## src/rtl/ctrl_seq.sv

```systemverilog
// Controller-sequencer for the 4-bit bus machine: one-hot T1-T6 ring counter plus strobe decode.
// Optional macro CTRL_SEQ_EARLY_RET_EN returns the ring to T1 right after the last working state.
module ctrl_seq (
    input  logic       clk,
    input  logic       clr,
    input  logic [3:0] opcode,
    output logic       Cp,
    output logic       Ep,
    output logic       Lm,
    output logic       CE,
    output logic       Li,
    output logic       Ei,
    output logic       La,
    output logic       Ea,
    output logic       Su,
    output logic       Eu,
    output logic       Lb,
    output logic       Lo,
    output logic [5:0] t_state,
    output logic       hlt
);

    typedef enum logic [5:0] {
        T1 = 6'b000001,
        T2 = 6'b000010,
        T3 = 6'b000100,
        T4 = 6'b001000,
        T5 = 6'b010000,
        T6 = 6'b100000
    } tState_e;

    localparam logic [3:0] OP_LDA = 4'b0000;
    localparam logic [3:0] OP_ADD = 4'b0001;
    localparam logic [3:0] OP_SUB = 4'b0010;
    localparam logic [3:0] OP_OUT = 4'b1110;
    localparam logic [3:0] OP_HLT = 4'b1111;

    tState_e r_state;
    tState_e w_nextState;
    logic    r_halted;
    logic    w_enterHalt;
    logic    w_halt;

    assign w_enterHalt = (r_state == T4) && (opcode == OP_HLT);
    assign w_halt      = r_halted || w_enterHalt;

    // Falling-edge state update keeps strobes settled before the rising edge that loads the bus registers.
    always_ff @(negedge clk or negedge clr) begin
        if (!clr) begin
            r_state  <= T1;
            r_halted <= 1'b0;
        end else begin
            r_state  <= w_nextState;
            r_halted <= w_halt;
        end
    end

`ifdef CTRL_SEQ_EARLY_RET_EN
    logic w_needsT5;
    logic w_needsT6;

    assign w_needsT5 = (opcode == OP_LDA) || (opcode == OP_ADD) || (opcode == OP_SUB);
    assign w_needsT6 = (opcode == OP_ADD) || (opcode == OP_SUB);
`endif

    always_comb begin
        w_nextState = T1;
        if (w_halt) begin
            w_nextState = T4;
        end else begin
            case (r_state)
                T1: w_nextState = T2;
                T2: w_nextState = T3;
                T3: w_nextState = T4;
`ifdef CTRL_SEQ_EARLY_RET_EN
                T4: w_nextState = w_needsT5 ? T5 : T1;
                T5: w_nextState = w_needsT6 ? T6 : T1;
`else
                T4: w_nextState = T5;
                T5: w_nextState = T6;
`endif
                T6: w_nextState = T1;
                default: w_nextState = T1;
            endcase
        end
    end

    // Strobes are forced low during reset and halt, otherwise decoded from state and opcode.
    always_comb begin
        Cp = 1'b0;
        Ep = 1'b0;
        Lm = 1'b0;
        CE = 1'b0;
        Li = 1'b0;
        Ei = 1'b0;
        La = 1'b0;
        Ea = 1'b0;
        Su = 1'b0;
        Eu = 1'b0;
        Lb = 1'b0;
        Lo = 1'b0;
        t_state = r_state;
        hlt = clr && w_halt;
        if (clr && !w_halt) begin
            case (r_state)
                T1: begin
                    Ep = 1'b1;
                    Lm = 1'b1;
                end
                T2: Cp = 1'b1;
                T3: begin
                    CE = 1'b1;
                    Li = 1'b1;
                end
                T4: begin
                    if ((opcode == OP_LDA) || (opcode == OP_ADD) || (opcode == OP_SUB)) begin
                        Ei = 1'b1;
                        Lm = 1'b1;
                    end else if (opcode == OP_OUT) begin
                        Ea = 1'b1;
                        Lo = 1'b1;
                    end
                end
                T5: begin
                    if (opcode == OP_LDA) begin
                        CE = 1'b1;
                        La = 1'b1;
                    end else if ((opcode == OP_ADD) || (opcode == OP_SUB)) begin
                        CE = 1'b1;
                        Lb = 1'b1;
                    end
                end
                T6: begin
                    if ((opcode == OP_ADD) || (opcode == OP_SUB)) begin
                        Eu = 1'b1;
                        La = 1'b1;
                        Su = (opcode == OP_SUB);
                    end
                end
                default: ;
            endcase
        end
    end

endmodule

```

## config.mk

```make
export PLATFORM = ihp-sg13g2
export DESIGN_NAME = ctrl_seq
export DESIGN_NICKNAME = d
export VERILOG_FILES = /design/src/rtl/ctrl_seq.sv
export SDC_FILE = /design/constraint.sdc
export NUM_CORES = 1
export LEC_CHECK = 0
export BUFFER_PORTS_ARGS = -buffer_cell sg13g2_buf_2
export CAP_MARGIN = 5
export CORE_AREA = 18 18 81 84
export DETAILED_ROUTE_END_ITERATION = 8
export DIE_AREA = 0 0 99 102
export GPL_ROUTABILITY_DRIVEN = 0
export PLACE_DENSITY = 0.54
export SETUP_SLACK_MARGIN = 0.5
export SLEW_MARGIN = 10
export SYNTH_ARGS = -nofsm -noshare
export SYNTH_HDL_FRONTEND = slang
export SYNTH_SLANG_ARGS = --single-unit
```

## constraint.sdc

```tcl
create_clock -name clk -period 2.1 [get_ports clk]
set_input_delay 0.315 -clock clk [delete_from_list [all_inputs] [get_ports clk]]
set_output_delay 0.315 -clock clk [all_outputs]
set_load 0.03 [all_outputs]
```

==> results of run 1 <==
per-layer routing:
layer | part of all wire [%] | GRT usage, % | wire, um
Metal2 | 62 | 13.2 | 2070
Metal4 | 1.2 | 0 | 41
Metal3 | 36 | 6.47 | 1210
Metal5 | 0 | 0 | 0
metrics by stage:
stage          setup slack (ns)  cells  utilization [%]  setup TNS, ns  area [sq um]
3_5_place_dp            -0.0993    128             35.9         -0.797          1440
5_1_grt                  -0.409    160             53.1          -4.80          2130
4_1_cts                  -0.272    154             49.8          -3.13          2000
6_report                 -0.313    160             53.1          -3.60          2130
2_1_floorplan            -0.328     68                -          -1.04           951
3_3_place_gp            -0.0922    128             35.9         -0.749          1440
timing repair:
item | 4_1_cts | 5_1_grt
endpoints found under the hold margin | 0 | 0
hold buffers | 0 | 0
pin swaps | 9 | 11
gates resized for setup | 42 | 14
setup buffers | 16 | 6
gates cloned | 0 | 0
setup endpoints to repair | 28 | 22
power breakdown:
part           switching (W)  total [W]  internal [W]
sequential                 0   0.000173      0.000173
combinational      0.0000101  0.0000235     0.0000134
clock              0.0000512  0.0000914     0.0000401
total              0.0000613   0.000288      0.000226
area by class of cell:
class	instances	area share [%]
multi-input combinational	53	26.9
sequential	7	16.6
inverter	6	1.88
clock buffer	3	1.28
timing repair buffer	83	51.2
clock inverter	8	2.05
sequential cells by signal (all words and copies together) (netlist names):
name      cells
t_state       6
r_halted      1
kinds of logic (layout without fill, tap and decap cells):
family | after synthesis | after routing
buffers and inverters | 8 | 100
flip-flops | 7 | 7
AO/OA/AOI/OAI | 5 | 5
AND/OR/NAND/NOR | 47 | 47
XOR/XNOR | 1 | 1
worst reg2reg max path, stage by stage (launching register included):
cell and delay, ns:
dfrbpq_2 0.18, nor2b_2 0.15, nand4_1 0.18, buf_1 0.12, buf_1 0.07, buf_1 0.07, buf_1 0.06, buf_1 0.06
buf_1 0.06, buf_1 0.06, buf_1 0.07, buf_1 0.06, buf_1 0.06, buf_1 0.08, nand4_1 0.04
path summary, 6_finish.rpt:
path	startpoint	slack, ns	depth (start not counted)	to
min in group asynchronous	clr	1.34	1	r_halted
max in group asynchronous	clr	0.58	2	t_state[2]
worst max-delay path	t_state[0]	-0.31	6	Eu
worst min register to register	r_halted	0.36	2	t_state[5]
worst max register to register	t_state[0]	0.65	14	t_state[0]
worst min-delay path	r_halted	0.36	2	t_state[5]
cells in the mapped netlist (2+ instances only):
master,n,share of area (%)
nand2b_1,5,5.2
inv_1,7,4.3
nand4_1,6,7.4
nand3_1,9,9.3
nor4_1,2,2.5
nand2_1,5,4.1
nor2b_1,3,3.1
dfrbpq_1,7,39
nor3_1,4,4.1
nor2_1,9,7.4
a21oi_1,2,2.1
o21ai_1,2,2.1
==> out/metrics.yaml, run 1 <==
status:
  status: "finished, violations left"
  violations: "setup timing"
grt:
  grt_pass1_wl_mm: 5.23
  grt-ovfl-total: 0
  grt_max_degree: 9
  grt_pass1_vias: 807
  antenna_found_initial: 0
  grt_usage_pct: 4.74
floorplanning:
  rows: 17
  die_y_um: 102
  die_area_sq_um: 10100
  start_util_pct: 21.9
  core_area_sq_um: 4010
  n_tap_cell: 0
  die_width_um: 99
  io_pins: 25
timing:
  hold_ws_ns: 0.361
  rsz0062_at_grt: "true"
  finalHoldViolations: 0
  relSlewSlack_pct: 92.9
  tightest_slew_ns: 0.179
  fin_skew_ns: 0.00532
  report.final.slew_viol_count: 0
  fin_ws_ns: -0.313
  drv_fanout: 0
  setup_viol: 13
cells_and_area:
  seqCellArea_sq_um: 354
  antenna_cells: 0
  drive_above_1_share_pct: 43.8
  nFillCells: 244
  layout_commonest_cell: "buf_1"
  layout.nets: 167
  area_growth_pct: 142
  multi_input_area_sq_um: 573
  final_cell_mix: "buf_1 (42), buf_2 (19), buf_8 (17)"
setup_path:
  worstSetupStartpointType: "register"
  crit_required_ns: 1.78
  critical-path-top-delay-family: "buffers and inverters"
  cp-end-kind: "output pin"
  cpMostUsedCell: "buf_2"
  crit_type: "register to output pin"
  crit_fanout: 4
  crit_buf_inv: 3
  cpPeakStageDelay_ns: 0.18
  crit_chain: "nor2b_2 > buf_2 > nand4_1 > buf_4 > nor3_2 > buf_2"
  arrival_ns: 2.10
  crit_slowest_cell: "dfrbpq_2"
placed_design:
  io_buffers: 24
  place_hpwl_mm: 2.24
yosys:
  synth.net_count: 74
  synth-warning-count: 1
  synth_seq_area_share_pct: 39.0
  synthMuxAreaShare_pct: 0
  synth_xor_area_share_pct: 1.65
  synth_flop_cell: "dfrbpq_1"
  yosys.area_share.simple_pct: 48.6
  synth.distinct_cells: 19
  synth_cells: 68
  postSynthAreaPerCell_sq_um: 12.9
  synth.cell_area_sq_um: 878
  synth_comb_area_leader: "simple AND/OR/NAND/NOR gates"
  synth-seq-cells: 7
  synth_compound_area_share_pct: 5.58
min_path:
  min_path_type: "register to register"
job:
  drv_cap: 0
power:
  irDropWorstVdd_v: 0.00148
  power_density_nw_per_um2: 135
  p_leak_nw: 139
  power_w: 0.000288
detailed_routing:
  drc: 0
  vias: 790
  via_per_inst: 4.94
  initialDrtViolationCount: 57
  ant_nets: 0
  wl_per_cell_um: 20.7
  first_pass_iters: 4
  drt_wl_total_mm: 3.32
clock_tree:
  ctsLongestPathBuffers: 2
  h-tree-depth: 1
  cts.sinks: 7
  cts_root_buf: "buf_2"
  cts_tree: "built"
  cts_buffers: 3
  insertion_delay_ns: 0.19
  clk_pin_slew_worst_paths_ns: 0.03
No activity file was read; power rests on OpenSTA's default activity.
==> run 2, diff against run 1 <==
- SKIP_CTS_REPAIR_TIMING: default -> 1
==> run 2 against run 1 <==
Compared with the run above:
- the run still ends with setup timing unresolved
- critical path depth did not move
- global-route usage fell by 0.81 points
- register-to-register slack improved by 0.55 ns
- sequential share of layout area rose by 2.6 points
- first-iteration DRC count fell by 40%
- clock power fell by 2.6%
- hold slack improved by 0.011 ns
- power fell by 1.4%
- sequential power barely moved
- via count fell by 8.1%
- worst setup slack improved by 0.035 ns
- count of clock-buffer cells in the layout did not move
- critical endpoint is now Li
- largest cell class unchanged
- largest power group unchanged
==> out/metrics.yaml, run 2 (same netlist as run 1, synthesis figures left out) <==
power:
  irDropWorstVdd_v: 0.00107
  p_leak_nw: 148
  power_w: 0.000284
  power_density_nw_per_um2: 154
status:
  status: "finished, violations left"
  violations: "setup timing"
timing:
  fin_ws_ns: -0.278
  finalHoldViolations: 0
  tightest_slew_ns: 0.180
  report.final.slew_viol_count: 0
  rsz0062_at_grt: "true"
  fin_skew_ns: 0.00379
  relSlewSlack_pct: 92.8
  setup_viol: 13
  drv_fanout: 0
  hold_ws_ns: 0.373
detailed_routing:
  wl_per_cell_um: 20.1
  drc: 0
  via_per_inst: 5.01
  ant_nets: 0
  drt_wl_total_mm: 2.92
  first_pass_iters: 4
  initialDrtViolationCount: 34
  vias: 726
setup_path:
  worstRegToRegCells: 6
  crit_chain: "nor2b_2 > buf_2 > nand4_1 > buf_1 > inv_2 > buf_8"
  cpPeakStageDelay_ns: 0.18
  crit_slowest_cell: "dfrbpq_2"
  cp_num_cells: 6
  crit_buf_inv: 4
  reg2reg_setup_slack_ns: 1.20
  critical-path-top-delay-family: "buffers and inverters"
  crit_type: "register to output pin"
  crit_required_ns: 1.78
  cp-end-kind: "output pin"
  worstSetupStartpointType: "register"
  r2r-start: "t_state[3]"
  crit_fanout: 4
  arrival_ns: 2.06
  r2r-end: "t_state[3]"
floorplanning:
  start_util_pct: 21.9
  die_y_um: 102
  die_area_sq_um: 10100
  rows: 17
  die_width_um: 99
  core_area_sq_um: 4010
  io_pins: 25
  n_tap_cell: 0
grt:
  grt-ovfl-total: 0
  grt_max_degree: 9
  grt_usage_pct: 3.92
  grt_pass1_wl_mm: 4.39
  antenna_found_initial: 0
  grt_pass1_vias: 715
clock_tree:
  clk_pin_slew_worst_paths_ns: 0.03
  cts_root_buf: "buf_2"
  h-tree-depth: 1
  cts.sinks: 7
  ctsLongestPathBuffers: 2
  insertion_delay_ns: 0.19
  cts_buffers: 3
  cts_tree: "built"
min_path:
  min_path_type: "register to register"
  min_to: "t_state[5]"
  hold_depth: 2
  hold_start: "r_halted"
placed_design:
  io_buffers: 24
  place_hpwl_mm: 2.24
cells_and_area:
  drive_above_1_share_pct: 42.8
  layout.nets: 152
  area_growth_pct: 110
  final_cell_mix: "buf_1 (32), buf_2 (24), inv_1 (11)"
  antenna_cells: 0
  layout_commonest_cell: "buf_1"
  largest_register_ffs: 6
job:
  drv_cap: 0
[run 2: layout make-up]
type,instances,area [sq um]
Inverter,6,38.1
Timing Repair Buffer,68,815
Fill cell,268,2170
Clock inverter,8,43.5
Multi-Input combinational cell,53,566
Clock buffer,3,27.2
Sequential cell,7,354
[run 2: power breakdown]
group | internal [W] | total [W] | switching (W)
Combinational | 0.0000122 | 0.0000220 | 0.00000978
Sequential | 0.000173 | 0.000173 | 0
Clock | 0.0000400 | 0.0000890 | 0.0000488
Total | 0.000225 | 0.000284 | 0.0000586
[run 2: worst max-delay path by stage]
stage,start,endpoint,slack (ns)
after global placement,t_state[2],Lb,-0.09
after floorplan,t_state[3],Lo,-0.33
after global routing,t_state[3],hlt,-0.37
final,t_state[0],Li,-0.28
after CTS,t_state[4],Cp,-0.30
after detailed placement,t_state[4],Cp,-0.1
[run 2: routing by layer]
metal / vias to the layer above / routed length, um / track usage (%)
Metal5: - / 0 / 0
Metal4: 0 / 89 / 0
Metal3: 15 / 1140 / 5.69
Metal2: 315 / 1700 / 10.5
Metal1: 396 / - / -
[run 2: worst min-delay path: cells and delay by family (launching register included)]
| family | cells | cell delay [ns] |
|---|---|---|
| buffers and inverters | 1 | 0.11 |
| DFF | 1 | 0.19 |
| and+or+nand+nor | 1 | 0.04 |
[run 2: per-stage QoR]
| step | instances | TNS, ns | instance area [sq um] | setup slack [ns] | utilization (%) |
|---|---|---|---|---|---|
| finish | 145 | -3.30 | 1840 | -0.278 | 46.0 |
| global route | 145 | -4.64 | 1840 | -0.375 | 46.0 |
| CTS | 138 | -3.46 | 1510 | -0.302 | 37.6 |
| detailed placement | 128 | -0.797 | 1440 | -0.0993 | 35.9 |
| global placement | 128 | -0.749 | 1440 | -0.0922 | 35.9 |
| floorplan | 68 | -1.04 | 951 | -0.328 | - |
==> run 3, diff against run 2 <==
- ABC_AREA: default -> 1
- PLACE_DENSITY: 0.54 -> 0.56
==> run 3 against run 2 <==
Compared with the run above:
- the flow still finishes with violations (setup timing)
- clock skew rose by 0.0027 ns
- hold slack improved by 0.087 ns
- synthesized area increased by 9.3%
- utilization increased by 3.6 points
- largest power group unchanged
- critical endpoint is now Lb
- sequential power is essentially flat
==> out/metrics.yaml, run 3 <==
timing:
  hold_ws_ns: 0.460
  report.final.slew_viol_count: 0
  setup_viol: 13
  fin_skew_ns: 0.00652
  finalHoldViolations: 0
  fin_ws_ns: -0.319
  relSlewSlack_pct: 92.4
  drv_fanout: 0
  rsz0062_at_grt: "true"
  tightest_slew_ns: 0.191
grt:
  grt-ovfl-total: 0
  grt_pass1_wl_mm: 4.01
  antenna_found_initial: 0
  grt_pass1_vias: 695
  grt_max_degree: 9
  grt_usage_pct: 3.70
setup_path:
  crit_required_ns: 1.78
  cpMostUsedCell: "nand2_2"
  worstSetupStartpointType: "register"
  crit_fanout: 4
  r2r-start: "t_state[5]"
  crit_slowest_cell: "dfrbpq_2"
  cpPeakStageDelay_ns: 0.20
  cp-end-kind: "output pin"
  crit_type: "register to output pin"
  critical-path-top-delay-family: "simple AND/OR/NAND/NOR gates"
  reg2reg_setup_slack_ns: 1.17
  crit_chain: "inv_2 > nand2_2 > nor2_2 > nand4_1 > buf_2 > nand2_2 > inv_2 > nand2_2 > nor2_2 > buf_8"
  r2r-end: "t_state[0]"
  arrival_ns: 2.10
  worstRegToRegCells: 9
  crit_buf_inv: 4
min_path:
  min_to: "t_state[2]"
  hold_depth: 3
  hold_start: "t_state[0]"
  min_path_type: "register to register"
cells_and_area:
  area_growth_pct: 107
  nFillCells: 239
  antenna_cells: 0
  layout.nets: 152
  drive_above_1_share_pct: 57.2
  fin_util_pct: 49.6
  final_cell_mix: "inv_1 (21), buf_8 (19), buf_1 (17)"
  layout_commonest_cell: "inv_1"
  largest_register_ffs: 6
  final_cells: 145
yosys:
  synth_cells: 84
  post-synth-top-count-cell: "inv_1"
  synth_top_area_share_pct: 35.7
  synth-warning-count: 1
  yosysTopAreaCell: "dfrbpq_1"
  synth-seq-cells: 7
  synth.distinct_cells: 15
  synth_flop_cell: "dfrbpq_1"
  postSynthAreaPerCell_sq_um: 11.4
  synthTopCellsByCount: "inv_1 (20), nor2_1 (12), nand4_1 (10), nand2_1 (8), dfrbpq_1 (7)"
  synth_seq_area_share_pct: 35.7
  synth_area_leaders: "dfrbpq_1 (36%), inv_1 (11%), nand4_1 (11%)"
  synth.cell_area_sq_um: 960
  synth.net_count: 90
clock_tree:
  cts_buffers: 3
  ctsLongestPathBuffers: 2
  cts.sinks: 7
  insertion_delay_ns: 0.19
  clk_pin_slew_worst_paths_ns: 0.03
  h-tree-depth: 1
  cts_root_buf: "buf_2"
  cts_tree: "built"
power:
  p_leak_nw: 148
  p_sw_w: 0.0000617
  power_w: 0.000291
  internal_power_w: 0.000229
  p_sw_share_pct: 21.2
  combPwrFrac_pct: 9.3
  clockPowerShare_pct: 31.3
  power_density_nw_per_um2: 146
  seq_power_share_pct: 59.4
  irDropWorstVdd_v: 0.00136
placed_design:
  dp_slack_ns: -0.117
  io_buffers: 24
  place_hpwl_mm: 1.97
  dp.cells: 133
detailed_routing:
  drc: 0
  wl_per_cell_um: 18.2
  wl_metal4_um: 36
  first_pass_iters: 4
  drt_wl_total_mm: 2.65
  vias: 664
  wl_metal2_mm: 1.51
  via_per_inst: 4.58
  ant_nets: 0
  initialDrtViolationCount: 44
  metal3_length_mm: 1.10
floorplanning:
  core_area_sq_um: 4010
  io_pins: 25
  start_util_pct: 23.9
  die_area_sq_um: 10100
  n_tap_cell: 0
  rows: 17
  die_y_um: 102
  die_width_um: 99
status:
  violations: "setup timing"
  status: "finished, violations left"
job:
  drv_cap: 0
[run 3: cell types whose count changed after synthesis, moves of 3 or more]
cell      delta
nand2_2      +3
inv_2        +4
nand2b_1     -3
nand2_1      +3
nand4_1      +4
nor2b_1      +3
nand3_1      -6
inv_1       +13
nor2_1       +3
[run 3: area by class of cell]
class	instances	area [sq um]	area share [%]
Inverter	24	169	8.49
Clock inverter	8	43.5	2.19
Timing Repair Buffer	53	862	43.3
Multi-Input combinational cell	50	533	26.8
Clock buffer	3	27.2	1.37
Sequential cell	7	354	17.8
[run 3: kinds of logic (layout without fill, tap and decap cells)]
group	Yosys count	after routing	share of synthesized area, %
buffers and inverters	27	88	17.8
flip-flops	7	7	35.7
AND/OR/NAND/NOR	50	50	46.5
[run 3: worst max path at each step]
stage | start | end | slack [ns] | cells past startpoint
after floorplan | t_state[1] | Lo | -0.12 | 6
after global placement | t_state[5] | Lm | -0.10 | 8
after detailed placement | t_state[0] | Lm | -0.12 | 7
after CTS | t_state[5] | Lm | -0.33 | 8
after global routing | t_state[5] | Lb | -0.42 | 10
final | t_state[5] | Lb | -0.32 | 10
[run 3: worst register-to-register path, stage by stage, from the launching register on]
cell      delay, ns
dfrbpq_2       0.20
inv_2          0.04
nand2_2        0.05
nor2_2         0.08
nand4_1        0.12
buf_2          0.11
nand2_2        0.06
buf_8          0.09
nor2_2         0.03
nand2b_1       0.03
[run 3: power groups by stage]
stage               clock [W]  combinational, W  sequential, W
finish              0.0000910         0.0000270       0.000173
global route         0.000103         0.0000287       0.000173
CTS                 0.0000929         0.0000172       0.000173
detailed placement  0.0000162         0.0000170       0.000174
global placement    0.0000162         0.0000169       0.000174
floorplan           0.0000162        0.00000679       0.000174
[run 3: routing by layer]
layer   share of wire, %  global-route usage (%)
Metal5                 0                       0
Metal4               1.4                       0
Metal3                41                    5.95
Metal2                57                    9.17
[run 3: through the flow]
stage          instance area, sq um  TNS, ns
2_1_floorplan                  1040   -0.667
3_3_place_gp                   1440    -1.00
3_5_place_dp                   1440    -1.12
4_1_cts                        1500    -3.85
5_1_grt                        1990    -4.77
6_report                       1990    -3.58
